### src/rtl/mux_nx1_stage.sv
// N-input, WIDTH-bit registered selector with a valid/ready output stage and flush.
// Define MUX_NX1_SEL_CHECK_EN to build the sticky out-of-range select checker (SEL_ERR).
module mux_nx1_stage #(
    parameter int WIDTH = 32,
    parameter int N_IN  = 3,
    localparam int SEL_W = (N_IN > 1) ? $clog2(N_IN) : 1
) (
    input  logic                  CLK,
    input  logic                  RESET,
    input  logic [N_IN*WIDTH-1:0] IN_BUS,
    input  logic [SEL_W-1:0]      SELECT,
    input  logic                  IN_VALID,
    output logic                  IN_READY,
    input  logic                  FLUSH,
    output logic [WIDTH-1:0]      OUT,
    output logic                  OUT_VALID,
    input  logic                  OUT_READY,
    output logic                  SEL_ERR
);

    logic [WIDTH-1:0] outQ, outD;
    logic             outValidQ, outValidD;
    logic [WIDTH-1:0] selData;
    logic             accept;

    // Unmatched select codes fall through to input 0, like the legacy 3:1 mux.
    always_comb begin
        selData = IN_BUS[0 +: WIDTH];
        for (int k = 1; k < N_IN; k++) begin
            if (SELECT == SEL_W'(k)) begin
                selData = IN_BUS[k*WIDTH +: WIDTH];
            end
        end
    end

    assign IN_READY = !outValidQ || OUT_READY;
    assign accept   = IN_VALID && IN_READY && !FLUSH;

    always_comb begin
        outD      = outQ;
        outValidD = outValidQ;
        if (FLUSH) begin
            outValidD = 1'b0;
        end else if (accept) begin
            outD      = selData;
            outValidD = 1'b1;
        end else if (outValidQ && OUT_READY) begin
            outValidD = 1'b0;
        end
    end

    always_ff @(posedge CLK) begin
        if (RESET) begin
            outQ      <= '0;
            outValidQ <= 1'b0;
        end else begin
            outQ      <= outD;
            outValidQ <= outValidD;
        end
    end

    assign OUT       = outQ;
    assign OUT_VALID = outValidQ;

`ifdef MUX_NX1_SEL_CHECK_EN
    logic selErrQ, selErrD;
    logic selOutOfRange;

    // A flush does not hide a bad select code; only the handshake qualifies it.
    assign selOutOfRange = int'(SELECT) >= N_IN;
    assign selErrD       = selErrQ || (IN_VALID && IN_READY && selOutOfRange);

    always_ff @(posedge CLK) begin
        if (RESET) begin
            selErrQ <= 1'b0;
        end else begin
            selErrQ <= selErrD;
        end
    end

    assign SEL_ERR = selErrQ;
`else
    assign SEL_ERR = 1'b0;
`endif

endmodule
### config.mk
export PLATFORM = asap7
export DESIGN_NAME = mux_nx1_stage
export DESIGN_NICKNAME = d
export VERILOG_FILES = /design/src/rtl/mux_nx1_stage.sv
export SDC_FILE = /design/constraint.sdc
export NUM_CORES = 1
export LEC_CHECK = 0
export BUFFER_PORTS_ARGS = -buffer_cell BUFx2_ASAP7_75t_R
export CAP_MARGIN = 10
export CORE_ASPECT_RATIO = 0.6
export CORE_MARGIN = 1
export CORE_UTILIZATION = 42
export CORNER = TC
export CTS_CLUSTER_SIZE = 28
export DETAILED_ROUTE_END_ITERATION = 16
export HOLD_SLACK_MARGIN = 10.0
export PLACE_DENSITY = 0.77
export SYNTH_ARGS = -nofsm -noshare
export SYNTH_HDL_FRONTEND = slang
export SYNTH_SLANG_ARGS = --single-unit
export TNS_END_PERCENT = 20
### constraint.sdc
# times in ps, capacitances in fF
create_clock -name CLK -period 255 [get_ports CLK]
set_input_delay 76.5 -clock CLK [delete_from_list [all_inputs] [get_ports CLK]]
set_output_delay 76.5 -clock CLK [all_outputs]
set_load 10 [all_outputs]
* Yosys cells after proc, flatten, opt, wreduce, memory -nomap -nowiden
Cells that the tools add are included.
** Storage, ports and cells
- Flip-flop bits (word level) :: 33
- Logic and storage cells :: 18
** Cells by class
- Eq/ne operators :: 2
- Mux-type cells :: 4
- Bitwise gates (word level) :: 1
- Reduce and logical (&&, ||, !) cells :: 9
** Operator list (count)
- 2-to-1 mux 32 bit :: 2
- logical AND 1 bit :: 3
- == test 2 x 1 -> 1 bit, second input constant :: 1
- == test 2 bit, second input constant :: 1
- logical NOT 1 bit :: 2
- 2-to-1 mux 1 bit :: 2
- AND reduction 2 bit :: 1
- nonzero test 2 bit :: 1
- OR reduction 2 bit :: 1
- logical OR 1 bit :: 1
- NOT 1 bit :: 1

* Logic depth before layout (Yosys ltp)
Gate-level depths: netlist of run 1.
- Depth in word-level cells :: 5
- Gate-level depth with buffers :: 6

* Worst setup path after synthesis of run 1
OpenSTA, ideal clock, no wires.
- Path type :: in2reg
- Start point :: in OUT_READY
- End point :: reg outQ[0] (netlist: OUT[0])
- Setup time :: 17.5 ps
- Data arrival time :: 201.0 ps
- Required time :: 237.5 ps
- Setup slack :: 36.4 ps
- Stages on the path :: 6
- Path buffers :: 2
- Cells stage by stage :: NOR2x1 -> OR3x1 -> BUFx6f -> BUFx6f -> AOI21x1 -> OA21x2
** Between the ends
- Longest elaborated chain between the ends :: 4
** RTL lines
- from (decl) :: line 17 : input logic OUT_READY,
- logical OR 1 bit :: line 36 : assign IN_READY = !outValidQ || OUT_READY;
- logical AND 1 bit (2 in a row) :: line 37 : assign accept = IN_VALID && IN_READY && !FLUSH;
- AND reduction 2 bit (no line)
- to (signal assigned) :: line 57 : outQ <= outD;
- to (decl) :: line 21 : logic [WIDTH-1:0] outQ, outD;
No other way between the ends.
A chain may end at the register's enable or synchronous reset.

* Final worst setup path of run 1
- Start point :: reg outValidQ (netlist: OUT_VALID)
- End point :: out IN_READY
** Between the ends
- Longest elaborated chain between the ends :: 2
** RTL lines
- from (decl) :: line 22 : logic outValidQ, outValidD;
- from (signal assigned) :: line 58 : outValidQ <= outValidD;
- logical NOT 1 bit :: line 36
- logical OR 1 bit :: line 36
- to (decl) :: line 13 : output logic IN_READY,
No other way between the ends.

==> results.yml, run 1 <==
routing:
  drt_iter0_drc: 43
  wl_um: 905
  drc: 0
  drt_first_pass_iters: 3
  vias_per_cell: 6.67
  wl_per_cell_um: 1.89
  drtAntennaViolNets: 0
  via_count: 3190
grt:
  grt_pass1_vias: 3093
  grt.total_usage_pct: 9.21
  grt_pass1_wl_um: 1410
  grt_start_max_net_pins: 37
  overflow: 0
die:
  row_count: 25
  start_util_pct: 43.4
  die_w_um: 13.6
  fp.coreArea_um2: 78.0
  pin_count: 138
  die_y_um: 8.96
  dieArea_um2: 122
sta:
  min_period_over_period_pct: 96.8
  hold_slack_ps: 29.6
  timing_hold_violations_final: 0
  finalSetupTns_ps: 0
  relSlewSlack_pct: 73.6
  maxSlewViolCount: 0
  rsz0062_at_grt: "false"
  fmax_mhz: 4050
  fin_ws_ps: 8.23
  setup_violations: 0
  finClkSkew_ps: 3.44
  tightest_slew_ps: 84.4
  min_period_ps: 247
synthesis:
  syn_area_um2: 33.9
  synth.most_common_cell: "AO21x1"
  synth_top_cell_area_share_pct: 28.4
  yosys_warnings: 1
  yosys_most_used_dff: "DFFHQNx1"
  syn_area_per_cell_um2: 0.115
  netlist_instances: 295
  synth_cell_type_count: 13
  synth-async-reset-ratio_pct: 0
  synth_top_cell_by_area: "DFFHQNx1"
  synth_nets: 398
  synth_seq_area_share_pct: 28.4
  yosys-top-cells-count: "AO21x1 (64), INVx1 (37), AND2x2 (34)"
  synth-seq-cells: 33
  synthTopCellsByArea: "DFFHQNx1 (28%), AO21x1 (17%), AO22x1 (12%)"
place:
  dpl_cell_area_um2: 44.6
  place_hpwl_um: 728
  place_congestion: 0.551
  dpl_worst_slack_ps: 8.53
  dp_cells: 469
  portBuffers: 136
critical_path:
  cp_data_arrival_time_ps: 170
  cp-end-kind: "primary output"
  cp-startpoint: "OUT_VALID"
  path_max_fanout: 2
  required_ps: 179
  r2r_start: "OUT_VALID"
  worstSetupPathType: "flop to primary output"
  start_kind: "flop"
  reg2regPathDepth: 5
clock_tree:
  hold_buffers: 0
  cts_made_buffers: 5
  clk_pin_slew_ps: 22
  cts_tree: "done"
  clk_path_buf_depth: 2
  htree_levels: 2
  clock-root-buffer: "BUFx4"
  clock_latency_ps: 55
  clkSinkCount: 33
hold_path:
  hold_path_depth: 2
  hp-class: "input pin to flop"
  hold_start: "FLUSH"
final_layout:
  area_growth_pct: 34.9
  diodes: 0
  postLayoutCoreUtil_pct: 58.6
  final_nets: 530
  drive_gt1_share_pct: 53.0
  final_area_um2: 45.7
  final_cells: 478
  fill_cells: 439
power:
  power_frac_comb_pct: 36.6
  ir_drop_uv: 2930
  leakagePower_nw: 39.9
  switchingPower_mw: 0.154
  power.density_mw_per_mm2: 10300
  swShare_pct: 32.7
  power.total_mw: 0.472
  p_int_mw: 0.317
  pwr-share-clk_pct: 26.4
  p_seq_share_pct: 37.0
job:
  maxCapViolations: 0
outcome:
  status: "finished, final reports clean"
[critical path, stage by stage, from the launching register on]
cell and delay, ps:
DFFHQNx1 60, NOR2x1 19, INVx2 12, BUFx6f 23
[cell families (layout without fill, tap and decap cells)]
family	count (synthesis)	after routing	share of synthesized area [%]
AO/OA/AOI/OAI	161	161	50.1
AND/OR/NAND/NOR	36	36	9.29
buffers and inverters	64	197	12.1
flip-flops	33	33	28.4
other	1	1	0.129
[repair_timing]
action	in CTS	in global routing
pin swaps	0	1
setup buffers	0	1
gates resized for setup	4	0
setup endpoints to repair	1	1
[flip-flops by register name, summed over array words and instances (netlist names)]
signal / flops
OUT: 32
OUT_VALID: 1
[placed cells by master (no fill, tap or decap)]
cell | synthesis | layout
BUFx4 | 0 | 5
AO21x1 | 64 | 64
TIELOx1 | 1 | 1
BUFx2 | 20 | 136
INVx2 | 0 | 1
BUFx10 | 0 | 2
NOR2x1 | 1 | 1
AND2x2 | 34 | 34
AOI211x1 | 1 | 1
DFFHQNx1 | 33 | 33
OA21x2 | 32 | 32
BUFx6f | 7 | 9
AO22x1 | 32 | 32
AOI21x1 | 32 | 32
BUFx3 | 0 | 8
OR3x1 | 1 | 1
INVx1 | 37 | 36
[cell type report]
type / instances / area, µm² / share of cell area (%)
multi-input combinational: 197 / 20.1 / 44.0
timing repair buffer: 152 / 11.9 / 25.9
sequential: 33 / 9.62 / 21.0
inverter: 37 / 1.63 / 3.57
tap: 50 / 1.46 / 3.19
clock buffer: 8 / 0.991 / 2.17
tie: 1 / 0.0437 / 0.0957
[worst paths after layout]
| kind | end | slack, ps |
|---|---|---|
| worst max-delay path | IN_READY | 8 |
| worst min-delay path | OUT_VALID | 30 |
| worst max register to register | OUT[30] | 23 |
| worst min register to register | OUT[13] | 68 |
[power groups by stage]
stage | Sequential (mW) | Clock [mW] | Combinational, mW
after floorplan | 0.180 | 0 | 0.125
after global placement | 0.180 | 0 | 0.171
after detailed placement | 0.181 | 0 | 0.173
after CTS | 0.175 | 0.126 | 0.173
after global routing | 0.175 | 0.132 | 0.180
final | 0.174 | 0.125 | 0.173
[routing by layer]
layer	track usage, %	up-vias	wire (µm)
M2	21.0	1561	340
M7	0	-	0
M5	4.00	2	69
M1	-	1277	-
M3	15.3	264	345
M6	0	0	0
M4	5.29	86	150
Power figures use the tool's default switching activity.
==> run 2, diff against run 1 <==
--- a/config.mk
+++ b/config.mk
@@ -5,6 +5,7 @@
 export SDC_FILE = /design/constraint.sdc
 export NUM_CORES = 1
 export LEC_CHECK = 0
+export ABC_AREA = 1
 export BUFFER_PORTS_ARGS = -buffer_cell BUFx2_ASAP7_75t_R
 export CAP_MARGIN = 10
 export CORE_ASPECT_RATIO = 0.6
@@ -14,7 +15,7 @@
 export CTS_CLUSTER_SIZE = 28
 export DETAILED_ROUTE_END_ITERATION = 16
 export HOLD_SLACK_MARGIN = 10.0
-export PLACE_DENSITY = 0.77
+export PLACE_DENSITY = 0.74
 export SYNTH_ARGS = -nofsm -noshare
 export SYNTH_HDL_FRONTEND = slang
 export SYNTH_SLANG_ARGS = --single-unit
==> run 2 against run 1 <==
Net effect: clock skew is 1.1 ps lower; combinational power is 21% higher; clock power is 22% lower.
==> results.yml, run 2 <==
power:
  power.density_mw_per_mm2: 8570
  leakagePower_nw: 44.9
  ir_drop_uv: 2750
sta:
  timing_hold_violations_final: 0
  min_period_over_period_pct: 97.9
  maxSlewViolCount: 0
  relSlewSlack_pct: 66.3
  fmax_mhz: 4010
  finClkSkew_ps: 2.32
  rsz0062_at_grt: "true"
  min_period_ps: 250
  setup_violations: 0
  tightest_slew_ps: 108
  hold_slack_ps: 57.3
die:
  dieArea_um2: 151
  die_y_um: 9.92
  start_util_pct: 42.6
  fp.coreArea_um2: 103
  die_w_um: 15.2
  pin_count: 138
  row_count: 29
clock_tree:
  clk_pin_slew_ps: 21
  hold_buffers: 0
  cts_made_buffers: 5
  clock_latency_ps: 54
  clk_path_buf_depth: 2
  cts_tree: "done"
  htree_levels: 2
  clock-root-buffer: "BUFx4"
  clkSinkCount: 33
job:
  maxCapViolations: 0
place:
  place_hpwl_um: 910
  dpl_cell_area_um2: 55.4
  portBuffers: 136
  place_congestion: 0.582
critical_path:
  cp_data_arrival_time_ps: 173
  path_max_fanout: 2
  worstSetupPathType: "flop to primary output"
  required_ps: 179
  start_kind: "flop"
  cp-end-kind: "primary output"
synthesis:
  yosys_warnings: 1
  synth-seq-cells: 33
  syn_area_um2: 44.0
  synth.most_common_cell: "INVx1"
  synth-async-reset-ratio_pct: 0
  synth_top_cell_area_share_pct: 21.9
  yosys-top-cells-count: "INVx1 (101), NOR2x1 (65), AOI21x1 (64), OAI21x1 (64), NAND2x1 (34)"
  synth_cell_type_count: 16
  synthTopCellsByArea: "DFFHQNx1 (22%), AOI21x1 (17%), OAI21x1 (17%)"
  yosys_most_used_dff: "DFFHQNx1"
  syn_area_per_cell_um2: 0.101
  synth_top_cell_by_area: "DFFHQNx1"
  synth_seq_area_share_pct: 21.9
  netlist_instances: 435
  synth_nets: 538
outcome:
  status: "finished, final reports clean"
routing:
  drtAntennaViolNets: 0
  wl_m2_um: 418
  wl_per_cell_um: 1.77
  wl_um: 1100
  vias_per_cell: 6.21
  drt_iter0_drc: 82
  route.m3.wl_um: 468
  drt_first_pass_iters: 4
  via_count: 3877
  drc: 0
  dr_wl_m4_um: 153
grt:
  grt_pass1_vias: 3829
  grt.total_usage_pct: 9.12
  grt_start_max_net_pins: 33
  overflow: 0
  grt_pass1_wl_um: 1780
final_layout:
  layout_commonest_cell: "BUFx2"
  final_nets: 669
  fill_cells: 599
  diodes: 0
  layout_common_cells: "BUFx2 (136), INVx1 (100), NOR2x1 (65)"
  area_growth_pct: 28.0
  final_area_um2: 56.2
  largest_reg_flops: 32
  drive_gt1_share_pct: 30.4
hold_path:
  hp-class: "input pin to flop"
==> run 2: path summary, 6_finish.rpt <==
kind	endpoint	start	depth (start not counted)	slack, ps
setup reg to reg	OUT[31]	OUT_VALID	5	43
setup / recovery	IN_READY	OUT_VALID	3	5
hold reg to reg	OUT[22]	OUT[22]	3	68
hold / removal	OUT[14]	IN_BUS[78]	4	57
==> run 2: kinds of logic (layout without fill, tap and decap cells) <==
family                 count (synthesis)  in the layout  share of synthesized area [%]
buffers and inverters                137            268                           16.5
and+or+nand+nor                      135            135                           27.4
other                                  1              1                         0.0995
DFF                                   33             33                           21.9
AOI/OAI and AO/OA                    129            129                           34.2
==> run 2: through the flow <==
| stage | utilization [%] | power [mW] | setup WS (ps) | std cells | setup TNS [ps] |
|---|---|---|---|---|---|
| detailed placement | 53.7 | 0.391 | 14.6 | 616 | 0 |
| floorplan | - | 0.337 | 29.0 | 435 | 0 |
| global route | 54.5 | 0.497 | -0.278 | 624 | -0.278 |
| finish | 54.5 | 0.482 | 5.42 | 624 | 0 |
| CTS | 54.5 | 0.485 | 4.42 | 624 | 0 |
| global placement | 53.7 | 0.390 | 17.1 | 616 | 0 |
==> run 2: layout make-up <==
class,instances,area [µm²],area share (%)
multi-input combinational,264,27.1,48.1
timing repair buffer,157,12.5,22.2
sequential,33,9.62,17.1
inverter,104,4.67,8.29
tap,58,1.69,3.01
clock buffer,7,0.700,1.24
tie,1,0.0437,0.0778
==> run 2: repair_timing <==
| action | in CTS | in global routing |
|---|---|---|
| resized for setup | 3 | 0 |
| endpoints found under the setup margin | 1 | 1 |
| pin swaps | 1 | 1 |
| setup buffers | 1 | 0 |
| cloned | 0 | 0 |
==> run 2: power by group <==
part	total (mW)	internal (mW)	switching, mW
combinational	0.209	0.0748	0.135
clock	0.0977	0.0465	0.0511
sequential	0.175	0.166	0.00878
==> run 2: critical path, cell delays in order (launching register included) <==
cell      delay, ps
DFFHQNx1         63
NOR2x2           21
INVx3            11
BUFx6f           22
==> run 2: routing by layer <==
layer | GRT usage (%) | vias up | part of all wire, %
M6 | 0 | 0 | 0
M5 | 3.21 | 0 | 5.6
M7 | 0 | - | 0
M1 | - | 1587 | -
M4 | 3.62 | 78 | 14
M2 | 21.5 | 1895 | 38
M3 | 16.4 | 317 | 42
==> run 3, diff against run 2 <==
==> constraint.sdc (replaced) <==
# times in ps, capacitances in fF
create_clock -name CLK -period 280 [get_ports CLK]
set_input_delay 84 -clock CLK [delete_from_list [all_inputs] [get_ports CLK]]
set_output_delay 84 -clock CLK [all_outputs]
set_load 10 [all_outputs]
==> run 3 against run 2 <==
Net effect: worst setup slack improved by 7.2 ps; sequential power down 9%; count of clock-buffer cells in the layout rose by 1; first-iteration DRC count decreased by 45%; global-route usage is 0.38 points lower; die area did not move; via count decreased by 0.70%; combinational power fell by 9.6%; non-clock buffer count is 4 lower; core utilization fell by 0.42 points; cell count down 0.48%; critical path type unchanged; largest power group unchanged.
==> results.yml, run 3 (synthesis results as in run 2) <==
critical_path:
  cp_top_family: "flip-flops"
  required_ps: 196
  path_buf_inv: 2
  cp_slowest_stage_delay_ps: 63
  path_cells: "NOR2x2, INVx3, BUFx3"
  slowest_stage: "DFFHQNx1"
  cp-end-kind: "primary output"
  cp_data_arrival_time_ps: 183
  path_max_fanout: 3
  worstSetupPathType: "flop to primary output"
  start_kind: "flop"
die:
  die_w_um: 15.2
  fp.coreArea_um2: 103
  dieArea_um2: 151
  row_count: 29
  pin_count: 138
  die_y_um: 9.92
  start_util_pct: 42.6
routing:
  drc: 0
  wl_m2_um: 421
  drt_iter0_drc: 45
  dr_wl_m4_um: 147
  drtAntennaViolNets: 0
  via_count: 3850
  wl_um: 1060
  vias_per_cell: 6.20
  drt_first_pass_iters: 2
  route.m3.wl_um: 419
  wl_per_cell_um: 1.71
clock_tree:
  clk_path_buf_depth: 2
  ctsResizeCount: 0
  clkSinkCount: 33
  cts_setup_buffers: 0
  clock_latency_ps: 54
  htree_levels: 2
  hold_buffers: 0
  cts_made_buffers: 5
  cts_tree: "done"
  clock-root-buffer: "BUFx4"
  clk_pin_slew_ps: 21
power:
  ir_drop_uv: 2490
  leakagePower_nw: 44.1
  power.density_mw_per_mm2: 7850
final_layout:
  final_cells: 621
  drive_gt1_share_pct: 30.0
  diodes: 0
  layout_common_cells: "BUFx2 (138), INVx1 (100), NOR2x1 (65)"
  layout_commonest_cell: "BUFx2"
  area_growth_pct: 27.0
  final_nets: 665
  largest_reg_flops: 32
sta:
  finalSetupTns_ps: 0
  min_period_over_period_pct: 95.5
  setup_violations: 0
  tightest_slew_ps: 146
  fmax_mhz: 3740
  rsz0062_at_grt: "false"
  maxSlewViolCount: 0
  finClkSkew_ps: 2.59
  timing_hold_violations_final: 0
  min_period_ps: 267
  relSlewSlack_pct: 54.5
place:
  dp_cells: 613
  portBuffers: 136
  place_congestion: 0.576
  place_hpwl_um: 870
grt:
  grt_pass1_vias: 3832
  grt.total_usage_pct: 8.74
  overflow: 0
  grt_start_max_net_pins: 34
  grt_pass1_wl_um: 1730
hold_path:
  hp-class: "input pin to flop"
job:
  maxCapViolations: 0
outcome:
  status: "finished, final reports clean"
## run 3: through the flow
step	total power [mW]	hold slack (ps)	setup WS [ps]	utilization, %	area [µm²]
after floorplan	0.307	66.7	46.5	-	44.0
after global placement	0.353	68.0	16.0	53.4	55.1
after detailed placement	0.355	69.0	15.2	53.4	55.1
after CTS	0.440	63.7	3.93	54.1	55.8
after global routing	0.453	63.5	5.45	54.1	55.8
final	0.438	64.7	12.6	54.1	55.8
## run 3: final timing paths
check                  start  endpoint  slack, ps  depth (start not counted)
setup / recovery   OUT_VALID  IN_READY         13                          3
hold reg to reg      OUT[12]   OUT[12]         68                          3
setup reg to reg   OUT_VALID    OUT[7]         46                          5
hold / removal    IN_BUS[73]    OUT[9]         65                          4
## run 3: final cells by class
cell class              instances  area [µm²]
flip-flops and latches         33        9.62
well taps                      58        1.69
fillers                       581        47.4
tie cells                       1      0.0437
clock buffers                   8       0.729
inverters                     104        4.67
multi-input cells             264        27.1
repair buffers                153        12.0
## run 3: metal layers
layer	vias to the layer above	GRT usage, %	share of wire, %
M3	264	14.5	40
M4	80	3.59	14
M2	1926	21.4	40
M6	0	0	0
M5	0	3.79	6.8
M7	-	0	0
M1	1580	-	-
## run 3: power by group
group	internal [mW]	switching (mW)	total [mW]
Combinational	0.0669	0.122	0.189
Clock	0.0428	0.0464	0.0892
Sequential	0.152	0.00810	0.160
## run 3: worst min-delay path, stage by stage
cell     delay (ps)
BUFx2            15
AND3x1           15
NOR2x1           10
AOI21x1          10
